### src/rtl/vec8_pack_buffer.sv
// -----------------------------------------------------------------------------
// vec8_pack_buffer
//   Upstream feeder for the FindMin stage. Serial DATA_W-bit elements arrive
//   over a valid/ready handshake and are packed, NUM at a time, into one of two
//   banks (ping-pong). A full bank is copied into `numbers` and presented to
//   FindMin with a level `start`; it is held until FindMin pulses `done`, then
//   the bank is released and one idle cycle (GAP) follows so FindMin sees
//   `start` drop before the next vector.
//
// Ports
//   clk, rst_n    clock, asynchronous active-low reset
//   clear         synchronous flush of both banks and the read FSM
//   in_valid      in_data is valid
//   in_ready      an element can be accepted this cycle
//   in_data       element value
//   numbers       packed vector, element i at [DATA_W*i +: DATA_W]
//   start         level request to FindMin, high while `numbers` is valid
//   done          FindMin finished the current vector
//   banks_full    number of banks currently FULL or BUSY (0..2)
// -----------------------------------------------------------------------------
module vec8_pack_buffer #(
  parameter int DATA_W = 16,
  parameter int NUM    = 8
) (
  input  logic                  clk,
  input  logic                  rst_n,
  input  logic                  clear,
  input  logic                  in_valid,
  output logic                  in_ready,
  input  logic [DATA_W-1:0]     in_data,
  output logic [DATA_W*NUM-1:0] numbers,
  output logic                  start,
  input  logic                  done,
  output logic [1:0]            banks_full
);

  localparam int CNT_W = $clog2(NUM);

  typedef enum logic [1:0] {
    B_EMPTY   = 2'd0,
    B_FILLING = 2'd1,
    B_FULL    = 2'd2,
    B_BUSY    = 2'd3
  } bank_state_t;

  typedef enum logic [1:0] {
    S_IDLE = 2'd0,
    S_RUN  = 2'd1,
    S_GAP  = 2'd2
  } rd_state_t;

  bank_state_t          bank_st     [2];
  bank_state_t          bank_st_nxt [2];
  logic                 fill_ptr, fill_ptr_nxt;
  logic                 rd_ptr, rd_ptr_nxt;
  logic [CNT_W-1:0]     elem_cnt, elem_cnt_nxt;
  rd_state_t            state, state_nxt;
  logic                 start_nxt;
  logic                 load_numbers;
  logic [1:0]           banks_full_nxt;
  logic                 accept;
  logic [DATA_W-1:0]    mem [2][NUM];
  logic [DATA_W*NUM-1:0] rd_vec;

  // The fill bank can take data while it is not yet handed to the read side.
  // Gating with rst_n keeps in_ready low for the whole reset interval.
  assign in_ready = rst_n && !clear &&
                    ((bank_st[fill_ptr] == B_EMPTY) || (bank_st[fill_ptr] == B_FILLING));
  assign accept   = in_valid && in_ready;

  // Flatten the bank being read into the FindMin bus layout.
  always_comb begin
    rd_vec = '0;
    for (int i = 0; i < NUM; i++) begin
      rd_vec[i*DATA_W +: DATA_W] = mem[rd_ptr][i];
    end
  end

  // Next-state logic for both the write side and the read FSM. The write side
  // only ever touches an EMPTY/FILLING bank and the read side only a FULL/BUSY
  // one, so both may update bank_st_nxt in the same cycle without conflict.
  always_comb begin
    // NOTE: every signal gets a default first so no path leaves it unassigned,
    // which would otherwise infer a latch.
    for (int b = 0; b < 2; b++) begin
      bank_st_nxt[b] = bank_st[b];
    end
    fill_ptr_nxt = fill_ptr;
    rd_ptr_nxt   = rd_ptr;
    elem_cnt_nxt = elem_cnt;
    state_nxt    = state;
    start_nxt    = start;
    load_numbers = 1'b0;

    // Write side
    if (accept) begin
      if (elem_cnt == CNT_W'(NUM - 1)) begin
        bank_st_nxt[fill_ptr] = B_FULL;
        elem_cnt_nxt          = '0;
        fill_ptr_nxt          = ~fill_ptr;
      end else begin
        bank_st_nxt[fill_ptr] = B_FILLING;
        elem_cnt_nxt          = elem_cnt + CNT_W'(1);
      end
    end

    // Read FSM
    case (state)
      S_IDLE: begin
        start_nxt = 1'b0;
        if (bank_st[rd_ptr] == B_FULL) begin
          bank_st_nxt[rd_ptr] = B_BUSY;
          load_numbers        = 1'b1;
          start_nxt           = 1'b1;
          state_nxt           = S_RUN;
        end
      end
      S_RUN: begin
        if (done) begin
          start_nxt           = 1'b0;
          bank_st_nxt[rd_ptr] = B_EMPTY;
          rd_ptr_nxt          = ~rd_ptr;
          state_nxt           = S_GAP;
        end
      end
      S_GAP: begin
        // One guaranteed low cycle on start before the next load.
        start_nxt = 1'b0;
        state_nxt = S_IDLE;
      end
      default: begin
        start_nxt = 1'b0;
        state_nxt = S_IDLE;
      end
    endcase

    // Flush overrides everything; numbers is deliberately left untouched.
    if (clear) begin
      for (int b = 0; b < 2; b++) begin
        bank_st_nxt[b] = B_EMPTY;
      end
      fill_ptr_nxt = 1'b0;
      rd_ptr_nxt   = 1'b0;
      elem_cnt_nxt = '0;
      state_nxt    = S_IDLE;
      start_nxt    = 1'b0;
      load_numbers = 1'b0;
    end

    // Occupancy follows the bank states that are about to be registered.
    banks_full_nxt = {1'b0, (bank_st_nxt[0] == B_FULL) || (bank_st_nxt[0] == B_BUSY)}
                   + {1'b0, (bank_st_nxt[1] == B_FULL) || (bank_st_nxt[1] == B_BUSY)};
  end

  // NOTE: sequential state uses non-blocking assignments so every flop samples
  // the pre-edge values regardless of statement order.
  always_ff @(posedge clk or negedge rst_n) begin
    if (!rst_n) begin
      bank_st[0] <= B_EMPTY;
      bank_st[1] <= B_EMPTY;
      fill_ptr   <= 1'b0;
      rd_ptr     <= 1'b0;
      elem_cnt   <= '0;
      state      <= S_IDLE;
      start      <= 1'b0;
      numbers    <= '0;
      banks_full <= 2'd0;
    end else begin
      bank_st[0] <= bank_st_nxt[0];
      bank_st[1] <= bank_st_nxt[1];
      fill_ptr   <= fill_ptr_nxt;
      rd_ptr     <= rd_ptr_nxt;
      elem_cnt   <= elem_cnt_nxt;
      state      <= state_nxt;
      start      <= start_nxt;
      banks_full <= banks_full_nxt;
      if (load_numbers) begin
        numbers <= rd_vec;
      end
    end
  end

  // NOTE: bank storage has no reset; a bank is only read after all NUM slots
  // were written, so its power-up contents are never observed.
  always_ff @(posedge clk) begin
    if (accept) begin
      mem[fill_ptr][elem_cnt] <= in_data;
    end
  end

endmodule

### config.mk
export PLATFORM = asap7
export DESIGN_NAME = vec8_pack_buffer
export DESIGN_NICKNAME = d
export VERILOG_FILES = /design/src/rtl/vec8_pack_buffer.sv
export SDC_FILE = /design/constraint.sdc
export NUM_CORES = 1
export LEC_CHECK = 0
export ABC_AREA = 1
export BUFFER_PORTS_ARGS = -buffer_cell BUFx2_ASAP7_75t_R
export CORE_AREA = 1 1 19.4 26.9
export CORNER = TC
export CTS_CLUSTER_SIZE = 24
export DETAILED_ROUTE_END_ITERATION = 12
export DIE_AREA = 0 0 20.4 27.9
export PLACE_DENSITY = 0.77
export SYNTH_ARGS = -nofsm -noshare
export SYNTH_HDL_FRONTEND = slang
export SYNTH_SLANG_ARGS = --single-unit
### constraint.sdc
# times in ps, capacitances in fF
create_clock -name clk -period 325 [get_ports clk]
set_clock_uncertainty 15 [all_clocks]
set_input_delay 65 -clock clk [delete_from_list [all_inputs] [get_ports clk]]
set_output_delay 65 -clock clk [all_outputs]
set_load 10 [all_outputs]
# Word-level counts from Yosys, hierarchy flattened
# Memory sizes are Yosys's and may differ from the RTL's. A register that Yosys moved wholly into a read port is not among the register bits.
# Index checks and enable logic that the tools add are counted.
# classes
n_addsub	2
mul	0
div_mod_pow	0
order_cmp	6
n_eq_ne	10
shift	0
mux	39
bitwise	14
reduce_logical	20
# ops
operator	n
128-bit two-way mux	1
16-bit demux with 3-bit select	1
2-bit two-way mux	11
4-bit two-way mux	5
16-bit two-way mux	1
1-bit two-way mux	12
2-bit equality test, second input constant	5
3-bit two-way mux	3
4-bit one-hot mux with 2 select lines	1
2-bit nonzero test	4
1-bit logical AND	6
3-bit inequality test, second input constant	2
2-bit AND reduction	3
2-bit AND	2
4-bit AND	1
2-bit demux with 1-bit select	2
2-bit by 1-bit equality test with 1-bit output, second input constant	2
2-bit >= comparator, second input constant	2
4-bit >= comparator, second input constant	1
2-bit logical NOT	2
2-bit by 1-bit less-than comparator with 1-bit output, second input constant	2
4-bit by 1-bit less-than comparator with 1-bit output, second input constant	1
1-bit NOT with 2-bit output	2
2-bit NOT	2
other kinds (12)	17
# word_totals
ff_bits	14
latch_bits	0
ramBits	256
mem_bits_ro	0
output_inout_bits	132
elab_cells	100
mem_count	1
# memory_table
memory	depth	width	rd	rd_clocked_by_memory_dff	write_ports	line	rtl
mem	2	128	1	1	1	62	logic [DATA_W-1:0] mem [2][NUM];

# Logic depth before layout (Yosys ltp)
# Gate-level depths: netlist of the first run.
# depth
depth_word	16
ltp_mapped	10

# Worst setup path before layout of the first run
# Ideal clock, no wire load.
# synth_path
kind	flip-flop to flip-flop
startpoint	register fill_ptr
endpoint	memory mem[1][117] in the netlist's numbering
setup_ps	21.3
arrival_time_ps	277.3
t_required_ps	288.7
setup_slack_ps	11.3
stages_incl_launch_ff	7
n_path_buf	2
synth_period_minus_slack_ps	313.7
path_cell_list	DFFASRHQNx1 > BUFx2 > INVx1 > NAND2x2 > NOR2x1 > BUFx3 > OAI21x1
# synth_via
elab_chain_len	10
elab_cells_between_ends	11
cone_classes	eq/ne: 1; mux: 5; bitwise: 1; reduce/logical: 4
# synth_rtl
item	line	rtl
from (decl)	54	logic fill_ptr, fill_ptr_nxt;
from (signal assigned)	171	fill_ptr <= fill_ptr_nxt;
1-bit NOT with 2-bit output (not written as such)	68	((bank_st[fill_ptr] == B_EMPTY) || (bank_st[fill_ptr] == B_FILLING));
2-bit two-way mux (not written as such) (3 in series)	68	
2-bit by 1-bit equality test with 1-bit output or 2-bit logical NOT (tied branches)	68	
1-bit logical OR	68	
1-bit logical AND	67	assign in_ready = rst_n && !clear &&
1-bit logical AND	69	assign accept = in_valid && in_ready;
1-bit two-way mux	186	if (accept) begin
128-bit two-way mux (not written as such)	187	mem[fill_ptr][elem_cnt] <= in_data;
to (decl)	62	
# Several ways; a longest one is shown, not always the timed one. The select of a mux whose other input is x is not followed.

# Worst setup path in the final report of the first run
# layout_path
startpoint	register rd_ptr
endpoint	register banks_full[0]
# layout_via
elab_chain_len	13
elab_cells_between_ends	24
cone_classes	add/sub: 1; order compare: 2; eq/ne: 5; mux: 9; bitwise: 4; reduce/logical: 3
# layout_rtl
item	line	rtl
from (decl)	55	logic rd_ptr, rd_ptr_nxt;
from (signal assigned)	172	rd_ptr <= rd_ptr_nxt;
1-bit NOT with 2-bit output (not written as such) *	111, 112, 121	
2-bit >= comparator (not written as such) or 2-bit by 1-bit less-than comparator with 1-bit output (tied branches)	112, 121	
1-bit logical AND (not written as such)	112, 121	
2-bit two-way mux (not written as such)	112, 121	
2-bit demux with 1-bit select	112, 121	
4-bit NOT (no source line)	n/a	
4-bit AND (no source line)	n/a	
4-bit two-way mux	119	if (done) begin
4-bit one-hot mux with 2 select lines *	108	case (state)
4-bit two-way mux *	138	if (clear) begin
2-bit equality test (on tied branches)	151, 152	
1-bit logical OR (on tied branches)	151, 152	
1-bit by 1-bit adder with 2-bit output *	152	+ {1'b0, (bank_st_nxt[1] == B_FULL) || (bank_st_nxt[1] == B_BUSY)};
named net banks_full_nxt[0]	60	logic [1:0] banks_full_nxt;
to (signal assigned)	176	banks_full <= banks_full_nxt;
to (decl)	34	output logic [1:0] banks_full
# The timed path passes the listed nets; every way through them passes the cells marked *. The select of a mux whose other input is x is not followed.
# A chain may end at the register's enable or synchronous reset.

==> results.cfg, run 1 <==
[outcome]
status = complete, but fails checks
violations = negative setup slack

[worst_setup_path]
critPathCapture = banks_full[0]
rr_endpoint = banks_full[0]
r2r-start = rd_ptr
critPathKind = flop to flop
worstSetupEndpointType = flop
worstPathRequired_ps = 380
worst-path-max-fanout = 129
reg2reg_depth = 5
timing.critical_path.from = rd_ptr
arrival_ps = 419
startpoint_type = flop
rrSetupSlack_ps = -39

[logic_synthesis]
netlist_instances = 1653
yosys.area_share.simple_pct = 13.4
avgSynthCellArea_um2 = 0.152
syn-cell-area_um2 = 251
synth_xor_xnor_area_share_pct = 0.0639
synth-seq-area-share_pct = 51.2
synth_comb_area_leader = compound AO/OA/AOI/OAI gates
async_flop_share_pct = 35.7
synth_ff_type = DFFHQNx1
yosysUniqueCellTypes = 27
yosysWarnings = 1
ys_seq_elements = 398
synth_adder_area_share_pct = 0
synth_compound_area_share_pct = 28.0

[routing]
drt_iter0_drc = 330
vias_per_cell = 7.20
drt_drc_violations_left = 0
final_antenna_net_count = 0
totalWireLength_mm = 5.03
num_vias = 15600
drt_first_pass_iters = 4
wl_per_cell_um = 2.33

[floorplanning]
initial_utilization_pct = 53.3
core-area_um2 = 471
die_area_um2 = 569
io_pins = 153
die_h_um = 27.9
rows = 95
die_x_um = 20.4

[power_and_ir_drop]
ir_drop_mv = 4.82
power.density_nw_per_um2 = 8510
p_leak_nw = 273
total_power_mw = 2.47

[global_routing]
gr-usage-all-layers_pct = 10.4
overflow = 0
grt_max_degree = 130
grt_pass1_wl_mm = 7.58
grt_pass1_vias = 14100

[timing]
period_minus_slack_ps = 364
max_freq_mhz = 2750
hold_slack_ps = 5.66
rsz0062_at_grt = true
final_hold_viol_count = 0
slew_violations = 0
layout_setup_ws_ps = -39.0
finalCritPeriodShare_pct = 112
relSlewSlack_pct = 11.6
setup_violations = 20
worst_pin_slew_ps = 283

[layout]
design_area_um2 = 290
nets = 1978
multi_input_area_um2 = 108
antenna_cells = 0
drive_above_1_share_pct = 26.7
ff_latch_area_um2 = 128
fillerInstances = 2270
areaGrowthSynthToFinish_pct = 15.5
final_core_util_pct = 61.6

[clock_network]
clkSinkCount = 398
cts-root-buf = BUFx8
htreeDepth = 1
cts_buffers = 21
clock_latency_ps = 90
clockBufferDepth = 3
cts_tree = built
cts.clk_slew.worst_paths_ps = 17

[job]
drv_cap = 0

[placement]
place.gp.congestion = 0.548
numPortBuffers = 152
dp_slack_ps = 1.58
place_hpwl_mm = 3.44
place_area_um2 = 272

[worst_hold_path]
min_path_type = primary input to flop
==> cell usage in the layout, fill, tap and decap left out, drive strengths merged <==
cell / count
OR2: 1
AO21: 210
OAI21: 245
AOI21: 2
CKINVDC: 1
AND3: 6
AND2: 129
AND4: 1
OR4: 1
AOI211: 129
DFFHQN: 256
NOR3: 4
NOR2: 32
NAND3: 1
OR3: 6
XOR2: 1
DFFASRHQN: 142
NAND2: 191
INV: 165
OA21: 5
BUF: 301
TIEHI: 142
==> stage by stage <==
| stage | std cells | TNS (ps) |
|---|---|---|
| 2_1_floorplan | 1794 | 0 |
| 3_3_place_gp | 2087 | 0 |
| 3_5_place_dp | 2087 | 0 |
| 4_1_cts | 2134 | -59.3 |
| 5_1_grt | 2161 | -570 |
| 6_report | 2161 | -154 |
==> worst max-delay path: stages, from the launching register on <==
cell and delay, ps:
DFFASRHQNx1 76, INVx4 16, BUFx12f 35, OA21x2 60, OAI21x1 20, XOR2x2 37
==> timing repair <==
item,CTS,global route
setup buffers,2,14
cloned,0,13
pin swaps,2,6
hold endpoints to repair,15,0
endpoints found under the setup margin,1,160
gates resized for setup,4,127
hold buffers,8,0
==> cell usage after synthesis (7+ instances only) <==
cell,count,share of area (%)
OAI21x1,245,11
BUFx2,75,2.2
AND2x2,129,4.5
AOI211x1,129,9.0
NOR2x2,7,0.41
NOR2x1,25,0.87
AO21x1,210,7.3
BUFx3,29,1.0
BUFx6f,22,1.3
NAND2x1,188,6.6
DFFASRHQNx1,142,21
DFFHQNx1,256,30
INVx1,162,2.8
==> logic make-up after synthesis <==
group | after synthesis
flip-flops | 398
XOR/XNOR | 1
AO/OA/AOI/OAI | 591
other | 1
buffers and inverters | 290
AND/OR/NAND/NOR | 372
==> worst min path at each step <==
| stage | startpoint | to | slack, ps | depth (start not counted) |
|---|---|---|---|---|
| after floorplan | rst_n | bank_st[0] | 29 | 0 |
| after global placement | mem[0][90] | mem[0][90] | 35 | 1 |
| after detailed placement | mem[0][57] | mem[0][57] | 36 | 1 |
| after CTS | in_data[15] | mem[0][31] | 3 | 3 |
| after global routing | in_data[15] | mem[1][31] | 2 | 3 |
| final | in_data[15] | mem[0][31] | 6 | 3 |
==> metal layers <==
layer,routed length [um],vias to the layer above,global-route usage [%]
M7,0,-,0
M6,0,0,0
M5,116,0,1.77
M4,416,109,1.80
M3,2690,770,23.1
M2,1810,8792,23.5
M1,-,5884,-
==> flip-flops by register name (all words and copies together), names as in the netlist <==
register and count:
bank_st 4, banks_full 2, elem_cnt 3, fill_ptr 1, mem 256, numbers 128, rd_ptr 1, start 1
state 2
==> where the power goes <==
part           leakage [nW]  total (mW)  internal [mW]  switching, mW
sequential             74.8        1.30           1.28         0.0263
clock                  12.2       0.980          0.500          0.481
combinational           186       0.185         0.0756          0.109
total                   273        2.47           1.85          0.616
==> cell type report <==
type | count | area share, %
multi-input combinational | 964 | 37.3
sequential | 398 | 44.3
timing repair buffer | 266 | 8.87
tie | 142 | 2.14
clock buffer | 35 | 2.73
inverter | 164 | 2.56
clock inverter | 2 | 0.136
tap | 190 | 1.91
Power figures use the tool's default switching activity.
==> run 2, diff against run 1 <==
--- a/config.mk
+++ b/config.mk
@@ -12,7 +12,7 @@
 export CTS_CLUSTER_SIZE = 24
 export DETAILED_ROUTE_END_ITERATION = 12
 export DIE_AREA = 0 0 20.4 27.9
-export PLACE_DENSITY = 0.77
+export PLACE_DENSITY = 0.79
 export SYNTH_ARGS = -nofsm -noshare
 export SYNTH_HDL_FRONTEND = slang
 export SYNTH_SLANG_ARGS = --single-unit
==> run 2 against run 1 <==
  * The run still ends with negative setup slack unresolved
  * Maximum frequency rose by 11%
  * Largest power group unchanged
  * Critical path depth is the same
  * Critical path type is now flop to primary output
  * Via count fell by 1.6%
  * Sequential cell count unchanged
  * Final cell count is 0.56% lower
  * Clock-buffer cell count unchanged
  * Combinational power shrank 3%
  * Clock power is 4.9% lower
  * Global-route usage is essentially flat
==> results.cfg, run 2 (synthesized netlist as in run 1, its figures left out) <==
[layout]
reg.largest.list = mem: 256 flops, numbers: 128 flops, bank_st: 4 flops
stdcell_count = 2149
largest_register_ffs = 256
fillerInstances = 2309
multi_input_area_um2 = 104
ff_latch_area_um2 = 128
nets = 1966
layout_common_cells = DFFHQNx1, OAI21x1, AO21x1, NAND2x1, BUFx2
drive_above_1_share_pct = 23.0
antenna_cells = 0
final_common_cell = DFFHQNx1
areaGrowthSynthToFinish_pct = 12.6
top_register = mem

[floorplanning]
die_x_um = 20.4
io_pins = 153
initial_utilization_pct = 53.3
die_h_um = 27.9
rows = 95
core-area_um2 = 471
die_area_um2 = 569

[timing]
finalCritPeriodShare_pct = 101
hold_slack_ps = 4.36
max_freq_mhz = 3050
setup_tns_ps = -3.07
rsz0062_at_grt = true
period_minus_slack_ps = 328
worst_pin_slew_ps = 226
final_hold_viol_count = 0
layout_setup_ws_ps = -3.07
slew_violations = 0
relSlewSlack_pct = 29.4
setup_violations = 1

[job]
drv_cap = 0

[placement]
dp_cells = 2100
numPortBuffers = 152
place.gp.congestion = 0.560
dp_slack_ps = -2.74
place_hpwl_mm = 3.52

[routing]
num_vias = 15300
final_antenna_net_count = 0
vias_per_cell = 7.12
drt_iter0_drc = 334
route.m3.wl_mm = 2.63
totalWireLength_mm = 4.90
drt_drc_violations_left = 0
wl_per_cell_um = 2.28
wl_m2_mm = 1.73
wl_m4_um = 428
drt_first_pass_iters = 4

[clock_network]
cts-root-buf = BUFx8
cts_buffers = 20
clock_latency_ps = 91
htreeDepth = 1
cts_tree = built
clkSinkCount = 398
clockBufferDepth = 3
cts.clk_slew.worst_paths_ps = 19

[global_routing]
grt_pass1_vias = 14200
grt_pass1_wl_mm = 7.60
overflow = 0
grt_max_degree = 107
gr-usage-all-layers_pct = 10.4

[worst_setup_path]
critPathKind = flop to primary output
worstSetupEndpointType = primary output
worstPathRequired_ps = 245
arrival_ps = 248
startpoint_type = flop
worst-path-max-fanout = 2

[power_and_ir_drop]
power.density_nw_per_um2 = 8530
p_leak_nw = 259
ir_drop_mv = 4.37

[outcome]
status = complete, but fails checks
violations = negative setup slack

[worst_hold_path]
min_path_type = primary input to flop
run 2: cell type report:
type	instances	share of cell area [%]
flip-flops and latches	398	45.5
multi-input cells	964	36.9
repair buffers	255	8.17
clock buffers	35	2.65
inverters	164	2.61
tie cells	142	2.20
well taps	190	1.96
clock inverters	1	0.0155
run 2: path summary, 6_finish.rpt:
path	start	end	slack (ps)	cells after the start
max	bank_st[1]	in_ready	-3	5
min	in_data[7]	mem[0][119]	4	3
max reg2reg	rd_ptr	numbers[39]	4	4
min reg2reg	mem[0][15]	mem[0][15]	35	1
max in group asynchronous	rst_n	numbers[105]	143	4
min in group asynchronous	rst_n	numbers[6]	11	3
run 2: metal layers:
layer	vias up	GRT usage (%)	share of wire, %
M6	0	0	0
M7	-	0	0
M1	5862	-	-
M5	0	1.64	2.3
M3	734	23.2	54
M2	8612	23.5	35
M4	101	1.92	8.7
run 2: timing repair:
action | 4_1_cts | 5_1_grt
hold buffers | 9 | 0
pin swaps | 3 | 5
gates resized for setup | 7 | 26
endpoints found under the hold margin | 37 | 0
setup endpoints to repair | 2 | 110
setup buffers | 2 | 3
run 2: metrics by stage:
stage / power, mW / instance area [um2] / util (%)
floorplan: 1.48 / 257 / -
global placement: 1.51 / 273 / 57.9
detailed placement: 1.52 / 273 / 57.9
CTS: 2.42 / 281 / 59.7
global route: 2.46 / 283 / 60.0
finish: 2.41 / 283 / 60.0
run 2: worst max-delay path, stage by stage (launching register included):
cell and delay (ps):
DFFASRHQNx1 68, NOR2x1 23, NOR2x2 14, NAND2x1 16, INVx2 11, BUFx6f 23
run 2: report_power, final:
part | leakage, nW | internal, mW | switching (mW)
clock | 11.2 | 0.464 | 0.468
sequential | 74.8 | 1.27 | 0.0263
combinational | 173 | 0.0750 | 0.104
==> run 3, diff against run 2 <==
--- a/config.mk
+++ b/config.mk
@@ -7,12 +7,12 @@
 export LEC_CHECK = 0
 export ABC_AREA = 1
 export BUFFER_PORTS_ARGS = -buffer_cell BUFx2_ASAP7_75t_R
-export CORE_AREA = 1 1 19.4 26.9
+export CORE_AREA = 1 1 20.1 27.9
 export CORNER = TC
 export CTS_CLUSTER_SIZE = 24
 export DETAILED_ROUTE_END_ITERATION = 12
-export DIE_AREA = 0 0 20.4 27.9
-export PLACE_DENSITY = 0.79
+export DIE_AREA = 0 0 21.1 28.9
+export PLACE_DENSITY = 0.74
 export SYNTH_ARGS = -nofsm -noshare
 export SYNTH_HDL_FRONTEND = slang
 export SYNTH_SLANG_ARGS = --single-unit
==> constraint.sdc (replaced) <==
# times in ps, capacitances in fF
create_clock -name clk -period 325 [get_ports clk]
set_clock_uncertainty 15 [all_clocks]
set_input_delay 81.25 -clock clk [delete_from_list [all_inputs] [get_ports clk]]
set_output_delay 81.25 -clock clk [all_outputs]
set_load 10 [all_outputs]
==> run 3 against run 2 <==
  * The run still ends with negative setup slack unresolved
  * Final cell count is 0.74% higher
  * Clock-buffer cell count fell by 2
  * Clock power grew 4.8%
  * Combinational power increased by 3%
  * Die area grew 7.1%
  * Register-to-register slack worse by 10 ps
==> results.cfg, run 3 (synthesized netlist as in run 1, its figures left out) <==
[clock_network]
cts_tree = built
cts-root-buf = BUFx8
clockBufferDepth = 3
htreeDepth = 1
cts.clk_slew.worst_paths_ps = 19
clock_latency_ps = 94
cts_buffers = 21
clkSinkCount = 398

[placement]
place.gp.congestion = 0.553
place_hpwl_mm = 3.58
dp_cells = 2102
place_area_um2 = 273
numPortBuffers = 152
dp_slack_ps = -7.07

[worst_setup_path]
timing.critical_path.from = bank_st[1]
worstSetupEndpointType = primary output
arrival_ps = 250
cp_num_buf_inv = 2
worst-path-max-fanout = 2
critPathKind = flop to primary output
cp_top_family = flip-flops
r2r-start = bank_st[1]
startpoint_type = flop
max_stage_delay_ps = 68
cp_cell_sequence = NOR2x1 > NOR2x2 > NAND2x2 > INVx2 > BUFx6f
worstPathRequired_ps = 229
cpMaxStageDelayCell = DFFASRHQNx1

[timing]
slew_violations = 0
layout_setup_ws_ps = -21.2
relSlewSlack_pct = 29.9
hold_slack_ps = 9.03
rsz0062_at_grt = true
final_hold_viol_count = 0
max_freq_mhz = 2890
worst_pin_slew_ps = 224
setup_violations = 36
finalCritPeriodShare_pct = 107
period_minus_slack_ps = 346
setup_tns_ps = -125

[routing]
totalWireLength_mm = 5.17
drt_iter0_drc = 265
num_vias = 15600
vias_per_cell = 7.18
drt_first_pass_iters = 4
drt_drc_violations_left = 0
wl_per_cell_um = 2.39
final_antenna_net_count = 0

[layout]
fillerInstances = 2475
nets = 1973
final_common_cell = DFFHQNx1
largest_register_ffs = 256
design_area_um2 = 289
areaGrowthSynthToFinish_pct = 14.9
top_register = mem
antenna_cells = 0
reg.largest.list = mem: 256 flops, numbers: 128 flops, bank_st: 4 flops
stdcell_count = 2165
layout_common_cells = DFFHQNx1, OAI21x1, AO21x1, BUFx2, INVx1
drive_above_1_share_pct = 25.3
final_core_util_pct = 56.6

[floorplanning]
io_pins = 153
die_x_um = 21.1
core-area_um2 = 510
die_area_um2 = 610
initial_utilization_pct = 49.3
rows = 99
die_h_um = 28.9

[global_routing]
grt_max_degree = 96
overflow = 0
grt_pass1_vias = 14100
grt_pass1_wl_mm = 7.73
gr-usage-all-layers_pct = 9.80

[power_and_ir_drop]
total_power_mw = 2.46
ir_drop_mv = 4.18
power.density_nw_per_um2 = 8530
p_leak_nw = 271

[outcome]
violations = negative setup slack
status = complete, but fails checks

[job]
drv_cap = 0

[worst_hold_path]
min_path_type = primary input to async pin
run 3: cell count changes in the layout (fill, tap and decap cells not counted), sizes merged:
cell,change
BUF,+4
INV,+4
run 3: final cells by class:
type | count | area, um2 | share of cell area (%)
Tie cell | 142 | 6.21 | 2.15
Sequential cell | 398 | 128 | 44.5
Timing Repair Buffer | 261 | 25.7 | 8.90
Inverter | 164 | 7.36 | 2.55
Tap cell | 198 | 5.77 | 2.00
Clock inverter | 5 | 0.481 | 0.167
Clock buffer | 33 | 7.63 | 2.64
Multi-Input combinational cell | 964 | 107 | 37.1
run 3: final timing paths:
| kind | to | slack (ps) | depth (start not counted) |
|---|---|---|---|
| worst max-delay path | in_ready | -21 | 5 |
| min in group clk | mem[1][114] | 9 | 3 |
| max in group asynchronous | numbers[67] | 146 | 3 |
| worst min register to register | mem[0][69] | 35 | 1 |
| worst max register to register | mem[1][17] | -6 | 10 |
| worst min-delay path | numbers[58] | 9 | 2 |
run 3: layer usage:
metal	global-route usage, %	routed length [um]	up-vias
M1	-	-	5875
M2	21.9	1880	8824
M3	22.1	2790	745
M4	1.67	368	107
M5	1.69	129	0
M6	0	0	0
M7	0	0	-
run 3: power breakdown:
part           switching [mW]  internal [mW]  total (mW)  leakage (nW)
Sequential             0.0265           1.28        1.30          74.8
Combinational           0.107         0.0761       0.184           184
Clock                   0.488          0.488       0.977          12.1
Total                   0.622           1.84        2.46           271
run 3: timing repair:
action	4_1_cts	5_1_grt
gates cloned	0	14
endpoints found under the hold margin	2	2
setup buffers	4	5
setup endpoints to repair	1	100
pin swaps	2	9
hold buffers	2	2
gates resized for setup	6	89
